--- src/rtl/pipe_bus_ctrl.sv ---
// Arbitrates the single external memory bus between instruction fetch (IF) and
// data access (MEM), and produces the 6-bit pipeline stall vector.
// Stall vector bits: [0]=PC [1]=IF [2]=ID [3]=EX [4]=MEM [5]=WB, 1 = stop.
module pipe_bus_ctrl #(
    parameter int unsigned TIMEOUT = 64,
    parameter int unsigned TO_W    = 7
) (
    input  logic        clk,
    input  logic        rst,
    input  logic        if_req,
    input  logic [31:0] if_addr,
    input  logic        mem_req,
    input  logic        mem_we,
    input  logic [3:0]  mem_sel,
    input  logic [31:0] mem_addr,
    input  logic [31:0] mem_wdata,
    input  logic        stallreq_id,
    input  logic        stallreq_ex,
    input  logic        flush,
    input  logic        bus_ack,
    input  logic [31:0] bus_rdata,
    output logic        bus_req,
    output logic        bus_we,
    output logic [3:0]  bus_sel,
    output logic [31:0] bus_addr,
    output logic [31:0] bus_wdata,
    output logic [31:0] if_rdata,
    output logic        if_valid,
    output logic [31:0] mem_rdata,
    output logic        mem_valid,
    output logic        bus_err,
    output logic [5:0]  stall
);

    localparam int unsigned DW = 32;
    localparam int unsigned SW = 4;
    localparam int unsigned VW = 6;

    localparam logic [TO_W-1:0] TO_LAST = TO_W'(TIMEOUT - 1);

    localparam logic [VW-1:0] STALL_MEM  = 6'b011111;
    localparam logic [VW-1:0] STALL_EX   = 6'b001111;
    localparam logic [VW-1:0] STALL_ID   = 6'b000111;
    localparam logic [VW-1:0] STALL_IF   = 6'b000011;
    localparam logic [VW-1:0] STALL_NONE = 6'b000000;

    typedef enum logic [1:0] {
        ST_IDLE     = 2'd0,
        ST_IF_BUSY  = 2'd1,
        ST_MEM_BUSY = 2'd2,
        ST_IF_DRAIN = 2'd3
    } state_e;

    state_e          state_q, state_d;
    logic [TO_W-1:0] cnt_q, cnt_d;

    logic            bus_req_q, bus_req_d;
    logic            bus_we_q, bus_we_d;
    logic [SW-1:0]   bus_sel_q, bus_sel_d;
    logic [DW-1:0]   bus_addr_q, bus_addr_d;
    logic [DW-1:0]   bus_wdata_q, bus_wdata_d;

    logic [DW-1:0]   if_rdata_q, if_rdata_d;
    logic [DW-1:0]   mem_rdata_q, mem_rdata_d;
    logic            if_valid_q, if_valid_d;
    logic            mem_valid_q, mem_valid_d;
    logic            bus_err_q, bus_err_d;

    logic            in_xfer_c;
    logic            timeout_c;
    logic            mem_wait_c;
    logic            if_wait_c;
    logic [VW-1:0]   stall_c;

    // Transfer-in-flight and timeout-expiry qualifiers shared by the next-state logic.
    always_comb begin
        in_xfer_c = (state_q != ST_IDLE);
        timeout_c = in_xfer_c && !bus_ack && (cnt_q == TO_LAST);
    end

    // State, timeout counter and registered bus/response outputs.
    always_ff @(posedge clk or negedge rst) begin
        if (!rst) begin
            state_q     <= ST_IDLE;
            cnt_q       <= '0;
            bus_req_q   <= 1'b0;
            bus_we_q    <= 1'b0;
            bus_sel_q   <= '0;
            bus_addr_q  <= '0;
            bus_wdata_q <= '0;
            if_rdata_q  <= '0;
            mem_rdata_q <= '0;
            if_valid_q  <= 1'b0;
            mem_valid_q <= 1'b0;
            bus_err_q   <= 1'b0;
        end else begin
            state_q     <= state_d;
            cnt_q       <= cnt_d;
            bus_req_q   <= bus_req_d;
            bus_we_q    <= bus_we_d;
            bus_sel_q   <= bus_sel_d;
            bus_addr_q  <= bus_addr_d;
            bus_wdata_q <= bus_wdata_d;
            if_rdata_q  <= if_rdata_d;
            mem_rdata_q <= mem_rdata_d;
            if_valid_q  <= if_valid_d;
            mem_valid_q <= mem_valid_d;
            bus_err_q   <= bus_err_d;
        end
    end

    // Next-state: grant from IDLE (MEM first), finish on ack, abort on timeout,
    // and divert a flushed fetch into IF_DRAIN so its late data is thrown away.
    always_comb begin
        state_d     = state_q;
        cnt_d       = cnt_q;
        bus_req_d   = bus_req_q;
        bus_we_d    = bus_we_q;
        bus_sel_d   = bus_sel_q;
        bus_addr_d  = bus_addr_q;
        bus_wdata_d = bus_wdata_q;
        if_rdata_d  = if_rdata_q;
        mem_rdata_d = mem_rdata_q;
        if_valid_d  = 1'b0;
        mem_valid_d = 1'b0;
        bus_err_d   = 1'b0;

        case (state_q)
            ST_IDLE: begin
                if (mem_req) begin
                    state_d     = ST_MEM_BUSY;
                    cnt_d       = '0;
                    bus_req_d   = 1'b1;
                    bus_we_d    = mem_we;
                    bus_sel_d   = mem_sel;
                    bus_addr_d  = mem_addr;
                    bus_wdata_d = mem_wdata;
                end else if (if_req && !flush) begin
                    state_d     = ST_IF_BUSY;
                    cnt_d       = '0;
                    bus_req_d   = 1'b1;
                    bus_we_d    = 1'b0;
                    bus_sel_d   = 4'hF;
                    bus_addr_d  = if_addr;
                    bus_wdata_d = '0;
                end
            end

            ST_IF_BUSY, ST_MEM_BUSY, ST_IF_DRAIN: begin
                if (bus_ack || timeout_c) begin
                    // Transfer ends either way; the bus returns to an idle pattern.
                    state_d     = ST_IDLE;
                    cnt_d       = '0;
                    bus_req_d   = 1'b0;
                    bus_we_d    = 1'b0;
                    bus_sel_d   = '0;
                    bus_addr_d  = '0;
                    bus_wdata_d = '0;
                    if (bus_ack) begin
                        if (state_q == ST_MEM_BUSY) begin
                            mem_rdata_d = bus_rdata;
                            mem_valid_d = 1'b1;
                        end else if ((state_q == ST_IF_BUSY) && !flush) begin
                            // A flush coinciding with the ack makes the word wrong-path.
                            if_rdata_d = bus_rdata;
                            if_valid_d = 1'b1;
                        end
                    end else begin
                        bus_err_d = 1'b1;
                    end
                end else if ((state_q == ST_IF_BUSY) && flush) begin
                    state_d = ST_IF_DRAIN;
                    cnt_d   = '0;
                end else begin
                    cnt_d = cnt_q + TO_W'(1);
                end
            end

            default: begin
                state_d = ST_IDLE;
            end
        endcase
    end

    // Outstanding-work qualifiers: a busy owner waits until its ack, otherwise the raw request.
    always_comb begin
        mem_wait_c = (state_q == ST_MEM_BUSY) ? !bus_ack : mem_req;
        if_wait_c  = ((state_q == ST_IF_BUSY) || (state_q == ST_IF_DRAIN)) ? !bus_ack : if_req;
    end

    // Prioritised stall vector; flush and reset force a free-running pipeline.
    always_comb begin
        stall_c = STALL_NONE;
        if (!rst || flush) begin
            stall_c = STALL_NONE;
        end else if (mem_wait_c) begin
            stall_c = STALL_MEM;
        end else if (stallreq_ex) begin
            stall_c = STALL_EX;
        end else if (stallreq_id) begin
            stall_c = STALL_ID;
        end else if (if_wait_c) begin
            stall_c = STALL_IF;
        end
    end

    assign bus_req   = bus_req_q;
    assign bus_we    = bus_we_q;
    assign bus_sel   = bus_sel_q;
    assign bus_addr  = bus_addr_q;
    assign bus_wdata = bus_wdata_q;
    assign if_rdata  = if_rdata_q;
    assign if_valid  = if_valid_q;
    assign mem_rdata = mem_rdata_q;
    assign mem_valid = mem_valid_q;
    assign bus_err   = bus_err_q;
    assign stall     = stall_c;

endmodule

--- config.mk ---
export PLATFORM = asap7
export DESIGN_NAME = pipe_bus_ctrl
export DESIGN_NICKNAME = d
export VERILOG_FILES = /design/src/rtl/pipe_bus_ctrl.sv
export SDC_FILE = /design/constraint.sdc
export NUM_CORES = 1
export LEC_CHECK = 0
export ABC_CLOCK_PERIOD_IN_PS = 700
export BUFFER_PORTS_ARGS = -buffer_cell BUFx2_ASAP7_75t_R
export CAP_MARGIN = 20
export CORE_MARGIN = 1
export CORE_UTILIZATION = 35
export CORNER = WC
export CTS_CLUSTER_SIZE = 10
export DETAILED_ROUTE_END_ITERATION = 10
export RECOVER_POWER = 50
export SLEW_MARGIN = 0
export SYNTH_ARGS = -nofsm -noshare
export SYNTH_HDL_FRONTEND = slang
export SYNTH_SLANG_ARGS = --single-unit
--- constraint.sdc ---
# times in ps, capacitances in fF
create_clock -name clk -period 700 [get_ports clk]
set_input_delay 140 -clock clk [delete_from_list [all_inputs] [get_ports clk]]
set_output_delay 140 -clock clk [all_outputs]
set_load 2 [all_outputs]
==> results of run 1 <==
[worst register-to-register path, delay by kind of cell, from the launching register on]
| family | cells | stage delay (ps) |
|---|---|---|
| AND/OR/NAND/NOR | 2 | 183 |
| buffers and inverters | 1 | 168 |
| AO/OA/AOI/OAI | 1 | 27 |
| flip-flops | 1 | 128 |
[path summary, 6_finish.rpt]
kind | start | end | slack, ps | cells after the start
worst max-delay path | state_q[0] | stall[0] | 80 | 5
worst min-delay path | bus_rdata[13] | if_rdata[13] | 45 | 2
worst min register to register | bus_wdata[17] | bus_wdata[17] | 100 | 2
min in group asynchronous | rst | bus_addr[21] | 70 | 1
worst max register to register | state_q[0] | bus_addr[13] | 162 | 4
max in group asynchronous | rst | cnt_q[6] | 309 | 2
[cells in the final DEF, fill, tap and decap left out, drive strengths merged]
master     instances
NOR2              34
OR2                2
OAI21              5
DFFASRHQN        146
AOI22              1
AND4               1
CKINVDC            3
AND3              36
AND2              70
TIEHI            146
NAND2              2
AO21             136
OA211              9
BUF              311
AO32              33
OR3                6
TIELO              1
AO211              1
OA31               1
OA21               3
INV              154
AOI21              1
XNOR2              1
OR5                2
[state kept, by name, indices dropped and copies added (netlist names)]
name / count
bus_req: 1
cnt_q: 7
bus_addr: 32
bus_err: 1
mem_rdata: 32
if_valid: 1
bus_wdata: 32
if_rdata: 32
state_q: 2
bus_we: 1
mem_valid: 1
bus_sel: 4
[per-stage QoR]
step / hold slack (ps) / utilization
6_report: 44.8 / 0.461
2_1_floorplan: 95.5 / -
4_1_cts: 14.1 / 0.461
5_1_grt: 36.2 / 0.461
3_5_place_dp: 100 / 0.441
3_3_place_gp: 99.3 / 0.441
[power by group through the flow]
stage | combinational (mW) | sequential [mW] | clock [mW]
floorplan | 0.323 | 0.341 | 0
finish | 0.424 | 0.344 | 0.181
global route | 0.448 | 0.349 | 0.191
detailed placement | 0.424 | 0.348 | 0
global placement | 0.423 | 0.347 | 0
CTS | 0.426 | 0.344 | 0.184
[layout make-up]
type | count | area, µm²
fillers | 1543 | 153
flip-flops and latches | 146 | 55.3
multi-input cells | 344 | 32.1
repair buffers | 290 | 21.2
tie cells | 147 | 6.43
inverters | 146 | 6.40
clock buffers | 21 | 3.89
well taps | 124 | 3.62
clock inverters | 11 | 1.78
[cells by family (layout without fill, tap and decap cells)]
kind of cell	after synthesis	in the layout	synth area share
xor+xnor	1	1	0.00159
compound gates	190	190	0.182
simple gates	153	153	0.134
buf+inv	231	468	0.133
other cells	2	147	0.000867
flops	146	146	0.548
[routing by layer]
layer  vias to the layer above  global-route usage  wire length (µm)
M1                        2856                   -                 -
M2                        4098               0.186               937
M3                         553               0.142              1040
M4                         160              0.0538               346
M5                           0              0.0380               166
M6                           0                   0                 0
M7                           -                   0                 0
==> flow_summary.yaml, run 1 <==
run_status:
  status: "complete, but fails checks"
  violations: "slew limit"
clock_tree:
  cts_tree: "built"
  clock_path_buffers: 2
  cts_root_buffer: "BUFx4"
  cts_setup_buffers: 0
  numCtsBuffers: 17
  path_clk_slew_ps: 25
  cts_num_sinks: 146
  h-tree-depth: 4
  cts_resized: 0
  clock_latency_ps: 124
  postCtsHoldBufs: 0
place:
  place_area_um2: 125
  dp_cells: 1197
  place_hpwl_um: 1810
  port_buffers: 282
  gp_congestion: 0.558
  dp_slack_ps: 185
pwr:
  leakagePower_nw: 1230
  powerDensity_nw_per_um2: 7260
  clkPwrFrac: 0.191
  p_sw_mw: 0.347
  switching_share: 0.366
  p_seq_frac: 0.363
  power_frac_comb: 0.447
  finalPower_mw: 0.949
  vdd_drop_max_mv: 2.07
  internal-power_mw: 0.601
finish:
  synthToLayoutAreaGrowth_pct: 29.6
  antenna_cells: 0
  finalNetCount: 1233
  final_cell_area_um2: 131
  drive_gt1_frac: 0.371
  instances_no_fill: 1229
routing:
  first_iter_violations: 268
  drc_errors: 0
  vias_per_cell: 6.24
  first_pass_iters: 4
  drtAntennaViolNets: 0
  detail_route.wl_per_cell_um: 2.02
  vias: 7667
  wl_um: 2490
floorplanning:
  num_rows: 62
  die_y_um: 19.0
  io_pins: 284
  initial_core_util: 0.356
  die_w_um: 19.0
  die_area_um2: 360
  coreArea_um2: 284
synthesis:
  ys_seq_area_frac: 0.548
  yosysWarnings: 1
  synthFlopType: "DFFASRHQNx1"
  netlist_area_um2: 101
  synth-async-reset-ratio: 1.00
  ys_ff_latch: 146
  synthesis.instances: 723
  yosysTopAreaCellShare: 0.548
  synth.distinct_cells: 26
  synth_common_cells: "DFFASRHQNx1, INVx1, AO21x1"
  synth_top_area_cell: "DFFASRHQNx1"
  postSynthAreaPerCell_um2: 0.140
  synthTopCellsByArea: "DFFASRHQNx1, AO21x1, INVx1"
critical_path:
  critPathSlowestCell: "DFFASRHQNx1"
  slowest_delay_ps: 128
  start_kind: "flip-flop"
  arrival_ps: 480
  end_kind: "output port"
  cp.required_ps: 560
  cp_cell_sequence: "INVx1, OR3x1, AO21x1, OA21x2, BUFx2"
  path_max_fanout: 8
  worstSetupPathType: "flip-flop to output port"
  path_buf_inv: 2
  cp_top_family: "flip-flops"
sta:
  period_needed_ps: 620
  skew_ps: 7.77
  setup_viol_count_final: 0
  min_period_over_period: 0.886
  worstMarginPinSlew_ps: 426
  relSlewSlack: -0.330
  tns_ps: 0
  clock.fmax_ghz: 1.61
  fin_ws_ps: 79.9
  timing.final.max_slew_violations: 221
  rsz0062_at_grt: "no"
  finalHoldViolations: 0
global_routing:
  grt_usage: 0.0838
  grt_pass1_wl_um: 3840
  grt-ovfl-total: 0
  grt_max_degree: 74
  grt_pass1_vias: 7188
worst_hold_path:
  hold_path_class: "input pin to flip-flop"
job:
  cap_viol_max_count: 0
No activity file was read; power rests on OpenSTA's default activity.
==> run 2: changes to the inputs <==
==> constraint.sdc (replaced) <==
# times in ps, capacitances in fF
create_clock -name clk -period 700 [get_ports clk]
set_input_delay 0 -clock clk [delete_from_list [all_inputs] [get_ports clk]]
set_output_delay 0 -clock clk [all_outputs]
set_load 2 [all_outputs]
==> run 2 against run 1 <==
The flow still finishes with violations (slew limit). Wire length rose by 16%. Sequential share of layout area is 7.9 points lower. Cell area increased by 23%. Clock power grew 4%. Worst hold slack got worse by 40 ps. Largest cell class unchanged.
==> flow_summary.yaml, run 2 (synthesized netlist as in run 1, its figures left out) <==
floorplanning:
  die_w_um: 19.0
  die_y_um: 19.0
  coreArea_um2: 284
  initial_core_util: 0.356
  io_pins: 284
  num_rows: 62
  die_area_um2: 360
critical_path:
  cp.required_ps: 700
  worstSetupPathType: "flip-flop to output port"
  arrival_ps: 497
  path_max_fanout: 8
  end_kind: "output port"
  start_kind: "flip-flop"
pwr:
  powerDensity_nw_per_um2: 6450
  finalPower_mw: 1.04
  leakagePower_nw: 1650
  vdd_drop_max_mv: 3.11
global_routing:
  grt_usage: 0.0913
  m2_usage: 0.201
  grt_max_degree: 74
  grt_util_m4: 0.0445
  grt_busiest_layer: "M2"
  grt_pass1_vias: 8458
  grt_use_m3: 0.170
  grt_pass1_wl_um: 4250
  grt-ovfl-total: 0
worst_hold_path:
  hold_path_class: "input pin to flip-flop"
routing:
  first_pass_iters: 4
  drtAntennaViolNets: 0
  wl_um: 2890
  vias: 9617
  first_iter_violations: 192
  detail_route.wl_per_cell_um: 1.77
  drc_errors: 0
  vias_per_cell: 5.91
finish:
  seq_area_um2: 55.3
  finalNetCount: 1632
  final_cell_mix: "BUFx2, DFFASRHQNx1, TIEHIx1, INVx1, AO21x1"
  layout_commonest_cell: "BUFx2"
  num-fill-cells: 1392
  synthToLayoutAreaGrowth_pct: 59.5
  multiInputGateArea_um2: 32.1
  drive_gt1_frac: 0.539
  instances_no_fill: 1628
  antenna_cells: 0
sta:
  hold_slack_ps: 4.70
  min_period_over_period: 0.711
  skew_ps: 8.01
  rsz0062_at_grt: "no"
  period_needed_ps: 497
  finalHoldViolations: 0
  fin_ws_ps: 203
  worstMarginPinSlew_ps: 414
  tns_ps: 0
  timing.final.max_slew_violations: 118
  setup_viol_count_final: 0
  relSlewSlack: -0.293
  clock.fmax_ghz: 2.01
place:
  place_hpwl_um: 1820
  port_buffers: 282
  dp_slack_ps: 241
  gp_congestion: 0.553
  dp_cells: 1197
clock_tree:
  cts_resized: 0
  cts_root_buffer: "BUFx4"
  numCtsBuffers: 17
  path_clk_slew_ps: 26
  h-tree-depth: 4
  clock_path_buffers: 2
  cts_tree: "built"
  clock_latency_ps: 123
  cts_num_sinks: 146
run_status:
  status: "complete, but fails checks"
  violations: "slew limit"
job:
  cap_viol_max_count: 0
run 2: cell count changes in the layout (fill, tap and decap cells not counted), sizes merged:
cell,previous run,this run
CKINVDC,3,7
INV,154,153
BUF,311,707
run 2: layout make-up:
type                            instances  share of cell area
Clock buffer                           18              0.0222
Sequential cell                       146               0.344
Inverter                              146              0.0399
Multi-Input combinational cell        344               0.199
Tap cell                              124              0.0225
Timing Repair Buffer                  689               0.313
Clock inverter                         14              0.0193
Tie cell                              147              0.0399
run 2: worst max-delay path: stages (launching register included):
cell and delay (ps):
DFFASRHQNx1 126, INVx1 38, OR3x1 79, AO21x1 54, OA21x2 42, BUFx2 35
run 2: what timing repair did:
action,in CTS,in global routing
endpoints found under the hold margin,284,67
setup buffers,0,0
hold buffers,249,150
setup endpoints to repair,0,0
run 2: metal layers:
layer  share of wire  routed length, µm
M7                 0                  0
M6                 0                  0
M5             0.051                148
M4              0.12                355
M3              0.48               1370
M2              0.35               1010
run 2: power by group:
part | switching [mW] | internal, mW | total, mW
Clock | 0.0936 | 0.0958 | 0.189
Combinational | 0.250 | 0.254 | 0.505
Sequential | 0.0377 | 0.306 | 0.344
run 2: final timing paths:
check,from,endpoint,slack [ps],cells after the start
max in group asynchronous,rst,if_rdata[29],523,5
worst min-delay path,mem_addr[24],bus_addr[24],5,6
min in group asynchronous,rst,bus_addr[21],19,5
worst max-delay path,state_q[0],stall[1],203,5
worst max register to register,state_q[0],bus_wdata[2],204,5
worst min register to register,cnt_q[6],cnt_q[6],100,2
run 2: through the flow:
| stage | instance area, µm² | util |
|---|---|---|
| after floorplan | 107 | - |
| final | 161 | 0.567 |
| after detailed placement | 125 | 0.442 |
| after global routing | 161 | 0.567 |
| after CTS | 150 | 0.529 |
| after global placement | 125 | 0.442 |
==> run 3: changes to the inputs <==
--- a/config.mk
+++ b/config.mk
@@ -5,7 +5,7 @@
 export SDC_FILE = /design/constraint.sdc
 export NUM_CORES = 1
 export LEC_CHECK = 0
-export ABC_CLOCK_PERIOD_IN_PS = 700
+export ABC_CLOCK_PERIOD_IN_PS = 425
 export BUFFER_PORTS_ARGS = -buffer_cell BUFx2_ASAP7_75t_R
 export CAP_MARGIN = 20
 export CORE_MARGIN = 1
==> constraint.sdc (replaced) <==
# times in ps, capacitances in fF
create_clock -name clk -period 425 [get_ports clk]
set_input_delay 0 -clock clk [delete_from_list [all_inputs] [get_ports clk]]
set_output_delay 0 -clock clk [all_outputs]
set_load 2 [all_outputs]
==> run 3 against run 2 <==
The flow finishes with violations (slew limit, setup timing). Sequential share of layout area fell by 0.72 points. Core utilization is 1.2 points higher. Register-to-register slack worse by 200 ps. Cell area is 2.1% higher. Worst hold slack got worse by 1.7 ps. Sequential cell count is the same. Critical path type unchanged.
==> flow_summary.yaml, run 3 (synthesized netlist as in run 1, its figures left out) <==
run_status:
  status: "complete, but fails checks"
  violations: "slew limit, setup timing"
routing:
  detail_route.wl_per_cell_um: 1.83
  vias: 9930
  drtAntennaViolNets: 0
  vias_per_cell: 5.98
  first_pass_iters: 4
  first_iter_violations: 243
  wl_um: 3040
  drc_errors: 0
clock_tree:
  clock_latency_ps: 124
  cts_root_buffer: "BUFx4"
  numCtsBuffers: 17
  clock_path_buffers: 2
  h-tree-depth: 4
  path_clk_slew_ps: 26
  cts_tree: "built"
  cts_num_sinks: 146
pwr:
  switching_share: 0.367
  power_frac_comb: 0.489
  powerDensity_nw_per_um2: 10300
  p_seq_frac: 0.330
  clkPwrFrac: 0.181
  internal-power_mw: 1.07
  leakagePower_nw: 1700
  vdd_drop_max_mv: 3.37
  p_sw_mw: 0.624
sta:
  skew_ps: 9.28
  relSlewSlack: -0.223
  timing.final.max_slew_violations: 85
  fin_ws_ps: -32.9
  setup_viol_count_final: 5
  min_period_over_period: 1.08
  worstMarginPinSlew_ps: 391
  period_needed_ps: 458
  clock.fmax_ghz: 2.18
  finalHoldViolations: 0
  rsz0062_at_grt: "yes"
floorplanning:
  initial_core_util: 0.356
  io_pins: 284
  die_y_um: 19.0
  die_area_um2: 360
  num_rows: 62
  coreArea_um2: 284
  die_w_um: 19.0
finish:
  synthToLayoutAreaGrowth_pct: 62.9
  final_cell_area_um2: 164
  antenna_cells: 0
  num-fill-cells: 1386
  instances_no_fill: 1661
  finalNetCount: 1665
  layout_commonest_cell: "BUFx2"
  fin_util: 0.579
  final_cell_mix: "BUFx2, DFFASRHQNx1, TIEHIx1, INVx1, AO21x1"
  drive_gt1_frac: 0.548
global_routing:
  grt_usage: 0.0933
  grt_max_degree: 74
  grt-ovfl-total: 0
  grt_pass1_wl_um: 4340
  grt_pass1_vias: 8521
place:
  port_buffers: 282
  gp_congestion: 0.555
  place_area_um2: 127
  dp_cells: 1214
  place_hpwl_um: 1860
worst_hold_path:
  hold_path_class: "input pin to flip-flop"
critical_path:
  slowest_delay_ps: 95
  cp_top_family: "buffers and inverters"
  start_kind: "flip-flop"
  path_buf_inv: 3
  end_kind: "output port"
  cp.required_ps: 425
  path_max_fanout: 4
  arrival_ps: 458
  cp_common_cell: "BUFx3"
  critPathSlowestCell: "DFFASRHQNx1"
  worstSetupPathType: "flip-flop to output port"
  cp_cell_sequence: "BUFx3, OR3x1, BUFx10, AO21x1, OA21x2, BUFx3"
job:
  cap_viol_max_count: 0
==> run 3: worst register-to-register path: stages (launching register included) <==
cell and delay, ps:
DFFASRHQNx1 95, OR5x1 88, OA31x2 53, OR2x6 74, AO32x1 100
==> run 3: layer usage <==
| layer | share of wire | vias up | routed length [µm] | GRT usage |
|---|---|---|---|---|
| M4 | 0.13 | 163 | 381 | 0.0448 |
| M2 | 0.34 | 5257 | 1030 | 0.207 |
| M6 | 0 | 0 | 0 | 0 |
| M3 | 0.49 | 790 | 1480 | 0.176 |
| M5 | 0.051 | 0 | 154 | 0.0347 |
| M1 | - | 3720 | - | - |
| M7 | 0 | - | 0 | 0 |
==> run 3: path summary, 6_finish.rpt <==
path | from | to | slack [ps] | depth (start not counted)
setup / recovery | state_q[1] | stall[1] | -33 | 6
hold / removal | mem_addr[30] | bus_addr[30] | 3 | 6
setup reg to reg | cnt_q[4] | bus_wdata[0] | 9 | 4
hold reg to reg | bus_wdata[25] | bus_wdata[25] | 99 | 2
max in group asynchronous | rst | bus_addr[3] | 220 | 6
min in group asynchronous | rst | if_rdata[19] | 60 | 5
==> run 3: layout make-up <==
cell class / instances / area, µm² / share of cell area
tie: 147 / 6.43 / 0.0391
multi-input combinational: 344 / 32.1 / 0.195
clock buffer: 18 / 3.57 / 0.0217
tap: 124 / 3.62 / 0.0220
inverter: 146 / 6.43 / 0.0391
sequential: 146 / 55.3 / 0.337
timing repair buffer: 722 / 53.5 / 0.326
clock inverter: 14 / 3.35 / 0.0204
==> run 3: power groups by stage <==
stage	Clock, mW	Sequential, mW	Combinational, mW
global route	0.322	0.568	0.874
finish	0.307	0.561	0.831
floorplan	0	0.561	0.532
global placement	0	0.566	0.712
CTS	0.311	0.560	0.801
detailed placement	0	0.569	0.714
==> run 3: repair_timing <==
item | in CTS | in global routing
endpoints found under the setup margin | 5 | 15
setup buffers | 5 | 1
endpoints found under the hold margin | 240 | 64
pin swaps | 3 | 2
cloned | 1 | 0
hold buffers | 251 | 157
==> run 3: per-stage QoR <==
step | setup WS [ps] | hold slack (ps) | setup TNS (ps) | power [mW]
2_1_floorplan | 6.24 | -28.2 | 0 | 1.09
3_3_place_gp | 23.3 | 20.0 | 0 | 1.28
3_5_place_dp | 19.4 | 19.3 | 0 | 1.28
4_1_cts | -36.5 | -49.7 | -161 | 1.67
5_1_grt | -50.7 | 1.44 | -247 | 1.76
6_report | -32.9 | 3.04 | -144 | 1.70
